$ cat src/rtl/fp32_mult_exp_pack.sv
// -----------------------------------------------------------------------------
// fp32_mult_exp_pack
//
// Back end of the FOIL approximate FP32 multiplier. Takes the raw operands plus
// the mantissa stage's `normalised` carry and rounded 23-bit fraction. Works out
// the sign, the biased exponent and the special cases, then packs an IEEE-754
// single-precision result with exception flags.
//
// There are two register stages behind a valid/ready handshake:
//   S1 : sign, operand class bits, signed exponent, fraction
//   S2 : packed result and flags (these drive the output ports directly)
//
// Ports
//   clk, rst_n        : clock, asynchronous active-low reset
//   in_valid/in_ready : input handshake (transfer on in_valid & in_ready)
//   a, b              : IEEE-754 single operands
//   normalised        : product >= 2.0 from mantissa stage (exponent + 1)
//   product_mantissa  : rounded fraction, used unchanged
//   out_valid/out_ready : output handshake (transfer on out_valid & out_ready)
//   result            : packed product
//   flags             : {invalid, overflow, underflow}
// -----------------------------------------------------------------------------
module fp32_mult_exp_pack #(
    parameter int BIAS = 127
) (
    input  logic        clk,
    input  logic        rst_n,
    input  logic        in_valid,
    output logic        in_ready,
    input  logic [31:0] a,
    input  logic [31:0] b,
    input  logic        normalised,
    input  logic [22:0] product_mantissa,
    output logic        out_valid,
    input  logic        out_ready,
    output logic [31:0] result,
    output logic [2:0]  flags
);

    localparam logic [9:0]  BIAS_W     = 10'(BIAS);
    localparam logic [31:0] QNAN       = 32'h7FC0_0000;
    localparam logic [2:0]  FLAG_INV   = 3'b100;
    localparam logic [2:0]  FLAG_OVF   = 3'b010;
    localparam logic [2:0]  FLAG_UNF   = 3'b001;

    // Everything the pack stage needs, captured at the input handshake.
    typedef struct packed {
        logic        sign;
        logic        any_nan;
        logic        any_inf;
        logic        any_zero;   // zero or denormal (flushed to zero)
        logic [9:0]  exp;        // two's complement, read as signed
        logic [22:0] mant;
    } s1_t;

    // ------------------------------------------------------------------
    // Handshake: each stage may advance when the stage after it can take
    // data. in_ready depends only on out_ready and the valid bits, so the
    // producer never sees a combinational loop through in_valid.
    // ------------------------------------------------------------------
    logic s1_valid;
    logic s2_valid;
    logic adv1;
    logic adv2;

    assign adv2     = ~s2_valid | out_ready;
    assign adv1     = ~s1_valid | adv2;
    assign in_ready = adv1;

    // ------------------------------------------------------------------
    // Input decode: operand classes, sign and the unbiased-sum exponent.
    // ------------------------------------------------------------------
    logic [7:0]  a_exp;
    logic [7:0]  b_exp;
    logic [22:0] a_frac;
    logic [22:0] b_frac;
    logic        a_zero;
    logic        b_zero;
    logic        a_inf;
    logic        b_inf;
    logic        a_nan;
    logic        b_nan;
    s1_t         s1_next;

    assign a_exp  = a[30:23];
    assign b_exp  = b[30:23];
    assign a_frac = a[22:0];
    assign b_frac = b[22:0];

    assign a_zero = (a_exp == 8'h00);
    assign b_zero = (b_exp == 8'h00);
    assign a_inf  = (a_exp == 8'hFF) && (a_frac == 23'd0);
    assign b_inf  = (b_exp == 8'hFF) && (b_frac == 23'd0);
    assign a_nan  = (a_exp == 8'hFF) && (a_frac != 23'd0);
    assign b_nan  = (b_exp == 8'hFF) && (b_frac != 23'd0);

    // 10 bits hold every case: the sum ranges from -127 up to 384 for the
    // default bias, and wraps cleanly in two's complement below zero.
    assign s1_next.sign     = a[31] ^ b[31];
    assign s1_next.any_nan  = a_nan | b_nan;
    assign s1_next.any_inf  = a_inf | b_inf;
    assign s1_next.any_zero = a_zero | b_zero;
    assign s1_next.exp      = {2'b00, a_exp} + {2'b00, b_exp}
                            + {9'd0, normalised} - BIAS_W;
    assign s1_next.mant     = product_mantissa;

    // ------------------------------------------------------------------
    // Stage 1 registers
    // ------------------------------------------------------------------
    s1_t s1_q;

    // NOTE: state registers use non-blocking (<=) so every flop samples the
    // pre-edge value of its neighbours regardless of statement order.
    always_ff @(posedge clk or negedge rst_n) begin
        if (!rst_n) begin
            s1_valid <= 1'b0;
        end else if (adv1) begin
            s1_valid <= in_valid;
        end
    end

    // NOTE: data registers are reset as well so nothing X-valued can leak
    // out; only the valid bits carry meaning about occupancy.
    always_ff @(posedge clk or negedge rst_n) begin
        if (!rst_n) begin
            s1_q <= '0;
        end else if (adv1 && in_valid) begin
            s1_q <= s1_next;
        end
    end

    // ------------------------------------------------------------------
    // Pack: priority-ordered special cases, then the normal result.
    // ------------------------------------------------------------------
    logic signed [9:0] s1_exp;
    logic              s1_invalid;
    logic [31:0]       pack_result;
    logic [2:0]        pack_flags;

    assign s1_exp     = s1_q.exp;
    assign s1_invalid = s1_q.any_nan | (s1_q.any_inf & s1_q.any_zero);

    // NOTE: both outputs get a default before the if-chain so no path
    // leaves them unassigned, which would infer a latch.
    always_comb begin
        pack_result = {s1_q.sign, s1_exp[7:0], s1_q.mant};
        pack_flags  = 3'b000;
        if (s1_invalid) begin
            pack_result = QNAN;
            pack_flags  = FLAG_INV;
        end else if (s1_q.any_inf) begin
            pack_result = {s1_q.sign, 8'hFF, 23'd0};
        end else if (s1_q.any_zero) begin
            pack_result = {s1_q.sign, 31'd0};
        end else if (s1_exp >= 10'sd255) begin
            pack_result = {s1_q.sign, 8'hFF, 23'd0};
            pack_flags  = FLAG_OVF;
        end else if (s1_exp <= 10'sd0) begin
            // Flush to zero: no subnormal results are produced.
            pack_result = {s1_q.sign, 31'd0};
            pack_flags  = FLAG_UNF;
        end
    end

    // ------------------------------------------------------------------
    // Stage 2 registers; these are the output ports.
    // ------------------------------------------------------------------
    always_ff @(posedge clk or negedge rst_n) begin
        if (!rst_n) begin
            s2_valid <= 1'b0;
        end else if (adv2) begin
            s2_valid <= s1_valid;
        end
    end

    // Hold the data when S1 is empty; the contents are don't-care then and
    // holding avoids needless toggling on the output bus.
    always_ff @(posedge clk or negedge rst_n) begin
        if (!rst_n) begin
            result <= 32'h0;
            flags  <= 3'b000;
        end else if (adv2 && s1_valid) begin
            result <= pack_result;
            flags  <= pack_flags;
        end
    end

    assign out_valid = s2_valid;

endmodule

$ cat config.mk
export PLATFORM = ihp-sg13g2
export DESIGN_NAME = fp32_mult_exp_pack
export DESIGN_NICKNAME = d
export VERILOG_FILES = /design/src/rtl/fp32_mult_exp_pack.sv
export SDC_FILE = /design/constraint.sdc
export NUM_CORES = 1
export LEC_CHECK = 0
export ABC_AREA = 0
export BUFFER_PORTS_ARGS = -buffer_cell sg13g2_buf_2
export CAP_MARGIN = 20
export CORE_ASPECT_RATIO = 0.8
export CORE_MARGIN = 24
export CORE_UTILIZATION = 45
export CTS_BUF_LIST = sg13g2_buf_16
export CTS_CLUSTER_DIAMETER = 150
export CTS_CLUSTER_SIZE = 5
export DETAILED_ROUTE_END_ITERATION = 10
export PLACE_DENSITY = 0.79
export SYNTH_ARGS = -nofsm -noshare
export SYNTH_HDL_FRONTEND = slang
export SYNTH_SLANG_ARGS = --single-unit
$ cat constraint.sdc
create_clock -name clk -period 2.9 [get_ports clk]
set_input_delay 0 -clock clk [delete_from_list [all_inputs] [get_ports clk]]
set_output_delay 0 -clock clk [all_outputs]
set_load 0.01 [all_outputs]
==> results of run 1 <==
==> cell usage in the layout (no fill, tap or decap) <==
cell           Yosys  final
buf_2              1    128
dfrbpq_1          74     74
inv_1             38     44
a22oi_1           38     38
buf_1             12     32
nand2_1           31     31
o21ai_1           30     30
dlygate4sd3_1      0     25
mux2_1            24     24
nor4_1            19     19
buf_16             0     17
nor2_1            16     16
xnor2_1           15     15
a21oi_1           10     10
nand2b_1           8      8
nand4_1            7      7
xor2_1             7      7
nor3_1             5      5
nand3_1            4      4
nor2b_1            4      4
a221oi_1           4      4
and2_1             4      4
nor4_2             3      3
a21o_1             3      3
or2_1              3      3
and4_1             2      2
nand3b_1           1      1
nor3_2             1      1
inv_2              1      1
a21oi_2            1      1
and3_1             1      1
nor2_2             1      1
==> registers in the layout, indices dropped and copies added (netlist names) <==
name and count:
flags 3, s1_exp 10, result 32, out_valid 1, s1_valid 1, s1_q 27
==> power breakdown <==
| part | switching [mW] | total, mW | internal [mW] |
|---|---|---|---|
| clock network | 0.322 | 1.17 | 0.850 |
| registers | 0.0776 | 1.70 | 1.62 |
| logic | 0.230 | 0.454 | 0.224 |
| total | 0.629 | 3.32 | 2.69 |
==> logic make-up (layout without fill, tap and decap cells) <==
logic type,Yosys count,in the layout,synth area share
buffers and inverters,57,247,0.0625
and+or+nand+nor,110,110,0.153
xor gates and xnor gates,22,22,0.0476
DFF,74,74,0.540
muxes,24,24,0.0649
AOI/OAI and AO/OA,86,86,0.132
==> through the flow <==
stage                     power (mW)  hold slack, ps   util  worst slack [ps]
after floorplan                 1.92            90.8      -              1610
after global placement          2.12             185  0.548              1500
after detailed placement        2.14             188  0.548              1430
after CTS                       3.34            20.5  0.632              1400
after global routing            3.46            25.7  0.632              1240
final                           3.32            21.0  0.632              1390
==> how the worst max path moves through the flow <==
| stage | startpoint | end | slack [ps] |
|---|---|---|---|
| 2_1_floorplan | out_valid | result[22] | 1610 |
| 3_3_place_gp | out_valid | result[15] | 1500 |
| 3_5_place_dp | s1_valid | s1_exp[6] | 1430 |
| 4_1_cts | s1_valid | s1_exp[6] | 1400 |
| 5_1_grt | s1_valid | s1_exp[1] | 1240 |
| 6_report | s1_valid | s1_exp[6] | 1390 |
==> worst max-delay path, cell delays in order (launching register included) <==
cell	delay [ps]
dfrbpq_1	200
nand3b_1	160
nand2_1	190
buf_1	180
buf_1	140
buf_1	170
buf_1	190
nand2_1	90
o21ai_1	50
==> final cells by class <==
cell class	count	area, sq um
fillers	680	5320
flip-flops and latches	74	3630
multi-input cells	242	2670
repair buffers	185	1800
clock buffers	17	771
inverters	39	214
clock inverters	6	32.7
==> cell usage after synthesis (2+ instances only) <==
cell,count
a22oi_1,38
dfrbpq_1,74
mux2_1,24
xnor2_1,15
and2_1,4
a221oi_1,4
nor4_1,19
or2_1,3
nor4_2,3
nor3_1,5
inv_1,38
and4_1,2
buf_8,4
a21o_1,3
nand4_1,7
nand2b_1,8
a21oi_1,10
buf_1,12
nand3_1,4
nand2_1,31
nor2_1,16
nor2b_1,4
o21ai_1,30
xor2_1,7
==> routing by layer <==
layer / wire length (um) / global-route usage / part of all wire / vias to the layer above
Metal1: - / - / - / 1754
Metal2: 8550 / 0.187 / 0.55 / 1527
Metal3: 6640 / 0.114 / 0.43 / 97
Metal4: 381 / 0.00222 / 0.024 / 2
Metal5: 13 / 0 / 0.00083 / -
==> repair_timing <==
item | in CTS | in global routing
hold endpoints to repair | 28 | 0
hold buffers | 25 | 0
setup endpoints to repair | 0 | 0
resized for setup | 0 | 0
setup buffers | 0 | 0
==> results.md, run 1 <==
- Max-fanout violation count: 1
- Violated checks: max-fanout violations
- Final Instance Count excl. Fillers: 563
- Nets: 651
- HPWL Detailed: 12300 um
- Tap Count: 0
- Vert. Die Dim: 157 um
- Largest net degree at the start of global routing: 17
- CP max FO: 8
- # IOs: 129
- Final antenna-violating net count: 0
- Die Width: 185 um
- Diode count: 0
- Via count of the first global-routing pass: 3487
- Minimum clock period after layout: 1510 ps
- Seq/Total Area, Yosys: 0.540
- TritonCTS buffer count: 17
- Avg Cell Area, Syn: 18.0 sq um
- Crit path kind: reg2reg
- Critical path launch point type: flop
- Wire per inst: 27.7 um
- Overall Global Routing Usage: 0.0734
- Status: finished, violations left
- Core area: 14400 sq um
- Clock latency on the worst-skew pair: 210 ps
- Rows: 28
- Worst R2R End: s1_exp[6]
- YS warnings: 1
- Area fraction of the dominant cell type after synthesis: 0.540
- TritonCTS clock tree: built
- Share of cells above drive strength 1: 0.270
- Max Clock Freq: 662 MHz
- R2r setup slk: 1390 ps
- HP Class: in2reg
- R2R cell count: 8
- Clock-pin slew on the worst setup and hold paths: 20 ps
- Flop and latch count out of synthesis: 74
- Synthesis-to-layout area growth: 35.8%
- Post-route cell area: 9110 sq um
- Slew of the pin with the lowest slew margin: 415 ps
- Relative slew slack: 0.834
- Final Skew: 14.1 ps
- Worst EP required: 2970 ps
- Post-synth top flop: dfrbpq_1
- Sum Neg Setup Slack: 0 ps
- Gp weighted congestion: 0.599
- Slew Limit Fails: 0
- CP endpoint kind: flop
- Worst R2R Start: s1_valid
- Hold Crit Start: b[31]
- Port Buf Inserts: 128
- Post-synth net total: 465
- Max cap viols: 0
- First-pass GRT wire length: 23600 um
- Final WL: 15600 um
- Area of the die: 29000 sq um
- Vias per Instance: 6.00
- DRT Pass-1 Iters: 4
- Vias: 3380
- Initial Utilization: 0.465
- Placed cells: 515
- Initial DRC Count: 210
- Final setup violation count: 0
- Unrepaired setup endpoints after global routing: false
- Post-Syn Area: 6710 sq um
- Fin. Hold Viols: 0
- Critical path arrival: 1580 ps
- Residual DRC: 0
- Initial antenna violation count: 0
- Clock root buffer: buf_16
- Clk buf depth: 2
- Synth area leaders: dfrbpq_1 (54%), mux2_1 (6.5%), a22oi_1 (6.1%), o21ai_1 (4.1%), nand2_1 (3.4%)
- Sink Count: 74
- Hold Path End: s1_q[36]
- DP Area: 7900 sq um
- Hold depth: 3
- Syn Inst Count: 373
- Leakage: 414 nW
- Post-synth cell types: 32
- Period utilisation layout: 0.521
- Synth area leader: dfrbpq_1
- Power per cell area: 365 nW/um^2
- Grt ovf: 0
- H-tree depth: 4
- Peak supply drop: 2330 uV
(Power assumes the default switching activity.)
==> run 2: changes to the inputs <==
==> constraint.sdc (replaced) <==
create_clock -name clk -period 1.4 [get_ports clk]
set_input_delay 0 -clock clk [delete_from_list [all_inputs] [get_ports clk]]
set_output_delay 0 -clock clk [all_outputs]
set_load 0.01 [all_outputs]
==> run 2 against run 1 <==
Effect of this change: sequential power up 110%; the flow still finishes with violations (max-fanout violations); largest cell class unchanged; sequential share of layout area down 0.47 points; non-clock buffer count up 11; register-to-register slack worse by 1300 ps; combinational power up 110%; hold slack about the same; power up 110%; design area up 1.2%; worst setup slack worse by 1300 ps; critical path depth unchanged; clock skew down 4.3 ps; critical endpoint is now result[19]; global-route usage up 0.21 points.
==> results.md, run 2 (synthesized netlist as in run 1, its figures left out) <==
- # fillers: 682
- Share of cells above drive strength 1: 0.274
- Max Clock Freq: 776 MHz
- Total Power: 6.94 mW
- Power Internal: 5.60 mW
- Port Buf Inserts: 128
- Worst R2R Start: out_valid
- Reg power frac: 0.507
- Residual DRC: 0
- Area of the die: 29000 sq um
- Largest net degree at the start of global routing: 17
- Grt ovf: 0
- Critical path launch point type: flop
- TritonCTS buffer count: 17
- CP max FO: 8
- Clock latency on the worst-skew pair: 210 ps
- Wire per inst: 28.5 um
- Max cap viols: 0
- Overall Global Routing Usage: 0.0755
- Biggest register: result
- Clock root buffer: buf_16
- Vert. Die Dim: 157 um
- Minimum clock period after layout: 1290 ps
- Peak supply drop: 7970 uV
- Violated checks: max-fanout violations
- # IOs: 129
- Initial Utilization: 0.465
- Rows: 28
- Clock-pin slew on the worst setup and hold paths: 20 ps
- Core area: 14400 sq um
- Die Width: 185 um
- Fin. Hold Viols: 0
- HPWL Detailed: 12700 um
- Post-route cell area: 9220 sq um
- Initial DRC Count: 255
- R2R cell count: 8
- Vias: 3452
- Register area: 3630 sq um
- Crit path kind: reg2reg
- Top Registers: result: 32 flops, s1_q: 27 flops, s1_exp: 10 flops
- Synthesis-to-layout area growth: 37.4%
- Sink Count: 74
- DP Area: 7980 sq um
- Worst R2R End: result[19]
- Via count of the first global-routing pass: 3554
- H-tree depth: 4
- Final WL: 16400 um
- DRT Pass-1 Iters: 4
- Vias per Instance: 6.01
- Power per cell area: 753 nW/um^2
- Final core utilization: 0.639
- First-pass GRT wire length: 24400 um
- Clock power share: 0.354
- Gp weighted congestion: 0.599
- Critical path arrival: 1380 ps
- Clk buf depth: 2
- HP Class: in2reg
- Sum Neg Setup Slack: 0 ps
- Final Skew: 9.88 ps
- Tap Count: 0
- Most frequent cells in the layout: buf_2 (131), dfrbpq_1 (74), inv_1 (44)
- Setup crit end: result[19]
- Worst EP required: 1490 ps
- Slew of the pin with the lowest slew margin: 421 ps
- Logic pwr share: 0.139
- Unrepaired setup endpoints after global routing: false
- CP endpoint kind: flop
- Sw Pwr: 1.35 mW
- Final antenna-violating net count: 0
- R2r setup slk: 110 ps
- Multi-input logic area: 2670 sq um
- Commonest non-fill, non-tap cell in the layout: buf_2
- Max-fanout violation count: 1
- TritonCTS clock tree: built
- Fin Hold WS: 20.9 ps
- Relative slew slack: 0.832
- Final setup violation count: 0
- Nets: 662
- Slew Limit Fails: 0
- CP startpoint: out_valid
- Leakage: 407 nW
- Diode count: 0
- Largest register FFs: 32
- Period utilisation layout: 0.921
- Initial antenna violation count: 0
- Switching part of the total: 0.194
- Status: finished, violations left
==> run 2: cell types whose count changed in the layout (fill, tap and decap cells not counted) <==
cell	delta
buf_2	+3
buf_4	+1
buf_1	+6
buf_8	+1
==> run 2: critical path: stages (launching register included) <==
cell	delay, ps
dfrbpq_1	190
nand2b_1	120
nand2_1	90
buf_1	150
buf_1	180
buf_1	160
buf_2	150
a22oi_1	100
inv_1	40
==> run 2: through the flow <==
step / worst slack [ps] / std cells
floorplan: 105 / 373
global placement: 87.5 / 523
detailed placement: 16.8 / 523
CTS: 59.3 / 571
global route: 31.0 / 574
finish: 111 / 574
==> run 2: how the worst min path moves through the flow <==
stage / startpoint / endpoint / slack [ps] / depth (start not counted)
final: b[31] / s1_q[36] / 20 / 3
after global routing: a[31] / s1_q[36] / 30 / 3
after CTS: b[31] / s1_q[36] / 20 / 3
after detailed placement: in_valid / s1_valid / 170 / 2
after global placement: in_valid / s1_valid / 170 / 2
after floorplan: out_ready / in_ready / 90 / 1
==> run 2: power by group through the flow <==
stage / Sequential [mW] / Clock [mW] / Combinational, mW
5_1_grt: 3.56 / 2.57 / 1.07
6_report: 3.52 / 2.46 / 0.964
3_3_place_gp: 3.52 / 0 / 0.889
2_1_floorplan: 3.54 / 0 / 0.438
4_1_cts: 3.52 / 2.47 / 0.965
3_5_place_dp: 3.54 / 0 / 0.913
==> run 2: area by class of cell <==
cell class / instances / area share
flip-flops and latches: 74 / 0.393
clock inverters: 6 / 0.00354
inverters: 39 / 0.0232
clock buffers: 17 / 0.0836
repair buffers: 196 / 0.207
multi-input cells: 242 / 0.289
==> run 2: layer usage <==
layer	up-vias	global-route usage	wire length (um)
Metal1	1780	-	-
Metal2	1571	0.203	8940
Metal3	101	0.109	6810
Metal4	0	0.00111	613
Metal5	-	0	0
==> run 2: what timing repair did <==
action	in CTS	in global routing
endpoints found under the hold margin	27	0
gates resized for setup	0	1
endpoints found under the setup margin	0	14
setup buffers	0	3
hold buffers	25	0
==> run 3: changes to the inputs <==
--- a/config.mk
+++ b/config.mk
@@ -16,6 +16,7 @@
 export CTS_CLUSTER_SIZE = 5
 export DETAILED_ROUTE_END_ITERATION = 10
 export PLACE_DENSITY = 0.79
+export SETUP_SLACK_MARGIN = 0.3
 export SYNTH_ARGS = -nofsm -noshare
 export SYNTH_HDL_FRONTEND = slang
 export SYNTH_SLANG_ARGS = --single-unit
==> run 3 against run 2 <==
Effect of this change: the flow still finishes with violations (max-fanout violations); fmax grew 14%; critical endpoint is now result[12]; register-to-register slack gained 160 ps; global-route usage grew 0.64 points; hold slack lost 11 ps; clock-buffer cell count is the same; power grew 2.5%; utilization grew 2.2 points; via count grew 7.6%; critical path depth is the same; non-clock buffer count grew 15; design area grew 3.4%.
==> results.md, run 3 (synthesized netlist as in run 1, its figures left out) <==
- Status: finished, violations left
- Violated checks: max-fanout violations
- Leakage: 399 nW
- Initial Utilization: 0.465
- Clock root buffer: buf_16
- Post-route cell area: 9530 sq um
- Crit path kind: reg2reg
- Via count of the first global-routing pass: 3662
- Critical path launch point type: flop
- Clock latency on the worst-skew pair: 220 ps
- Reg power frac: 0.498
- CP endpoint kind: flop
- Final WL: 18100 um
- Tap Count: 0
- Clk buf depth: 2
- Most frequent cells in the layout: buf_2 (138), dfrbpq_1 (66), inv_1 (52)
- Core area: 14400 sq um
- Max cap viols: 0
- Biggest register: result
- Register area: 3640 sq um
- Peak supply drop: 6580 uV
- Residual DRC: 0
- Max Clock Freq: 885 MHz
- TritonCTS buffer count: 17
- Vert. Die Dim: 157 um
- Sw Pwr: 1.45 mW
- Max-fanout violation count: 1
- Die Width: 185 um
- Vias per Instance: 6.21
- Vias: 3715
- Multi-input logic area: 2720 sq um
- Minimum clock period after layout: 1130 ps
- Slew of the pin with the lowest slew margin: 313 ps
- Top Registers: result: 32 flops, s1_q: 27 flops, s1_exp: 10 flops
- DRT Pass-1 Iters: 4
- Largest register FFs: 32
- Initial antenna violation count: 0
- Switching part of the total: 0.204
- Slew Limit Fails: 0
- Overall Global Routing Usage: 0.0819
- Clock-pin slew on the worst setup and hold paths: 20 ps
- Fin. Hold Viols: 0
- Final setup violation count: 0
- Power per cell area: 747 nW/um^2
- Grt ovf: 0
- Sink Count: 74
- Clock power share: 0.352
- HP Class: in2reg
- H-tree depth: 4
- First-pass GRT wire length: 26200 um
- Share of cells above drive strength 1: 0.311
- Sum Neg Setup Slack: 0 ps
- TritonCTS clock tree: built
- Largest net degree at the start of global routing: 17
- Diode count: 0
- Wire per inst: 30.3 um
- Nets: 677
- Critical path arrival: 1230 ps
- Initial DRC Count: 248
- Synthesis-to-layout area growth: 42.0%
- # fillers: 638
- Logic pwr share: 0.150
- Gp weighted congestion: 0.562
- Final Skew: 9.58 ps
- Worst EP required: 1500 ps
- Final antenna-violating net count: 0
- CP max FO: 8
- Area of the die: 29000 sq um
- Rows: 28
- Power Internal: 5.67 mW
- Period utilisation layout: 0.807
- # IOs: 129
- DP Area: 8010 sq um
- HPWL Detailed: 12800 um
- Final core utilization: 0.661
- Relative slew slack: 0.875
- Commonest non-fill, non-tap cell in the layout: buf_2
- Unrepaired setup endpoints after global routing: true
- Port Buf Inserts: 128
-- run 3: metal layers --
| layer | wire length, um | global-route usage | vias up |
|---|---|---|---|
| Metal1 | - | - | 1822 |
| Metal3 | 6890 | 0.111 | 160 |
| Metal4 | 717 | 0.000950 | 2 |
| Metal2 | 10500 | 0.230 | 1731 |
| Metal5 | 1 | 0 | - |
-- run 3: worst paths after layout --
kind / start / slack [ps] / cells after the start / endpoint
min in group asynchronous: rst_n / 20 / 1 / s1_q[8]
setup reg to reg: s1_exp[6] / 270 / 8 / result[12]
hold reg to reg: result[23] / 300 / 2 / result[23]
max in group asynchronous: rst_n / 860 / 3 / s1_exp[5]
setup / recovery: s1_exp[6] / 270 / 8 / result[12]
hold / removal: in_valid / 10 / 2 / s1_valid
-- run 3: metrics by stage --
stage | instances | hold WS, ps | setup slack (ps) | power [mW]
floorplan | 373 | 90.8 | 145 | 3.98
global placement | 522 | 168 | 238 | 4.42
detailed placement | 522 | 186 | 134 | 4.46
CTS | 581 | 1.37 | 302 | 7.03
global route | 598 | 2.40 | 164 | 7.36
finish | 598 | 9.98 | 270 | 7.12
-- run 3: area by class of cell --
class | instances | area share
Clock inverter | 15 | 0.00856
Timing Repair Buffer | 211 | 0.221
Inverter | 39 | 0.0226
Multi-Input combinational cell | 242 | 0.285
Clock buffer | 17 | 0.0809
Sequential cell | 74 | 0.382
-- run 3: worst max-delay path: stages, from the launching register on --
cell and delay, ps:
dfrbpq_1 210, nor4_2 150, nand3_1 130, nand2b_1 90, nor4_2 60, buf_2 120, buf_8 100, a22oi_1 110
inv_1 50
-- run 3: power by group through the flow --
stage	sequential (mW)	clock, mW	combinational [mW]
2_1_floorplan	3.54	0	0.441
3_3_place_gp	3.53	0	0.888
3_5_place_dp	3.54	0	0.920
4_1_cts	3.52	2.52	0.990
5_1_grt	3.58	2.61	1.17
6_report	3.55	2.51	1.07
-- run 3: what timing repair did --
item | in CTS | in global routing
gates cloned | 0 | 0
gates resized for setup | 9 | 20
hold buffers | 21 | 2
hold endpoints to repair | 21 | 2
setup endpoints to repair | 60 | 57
setup buffers | 6 | 15
pin swaps | 3 | 17
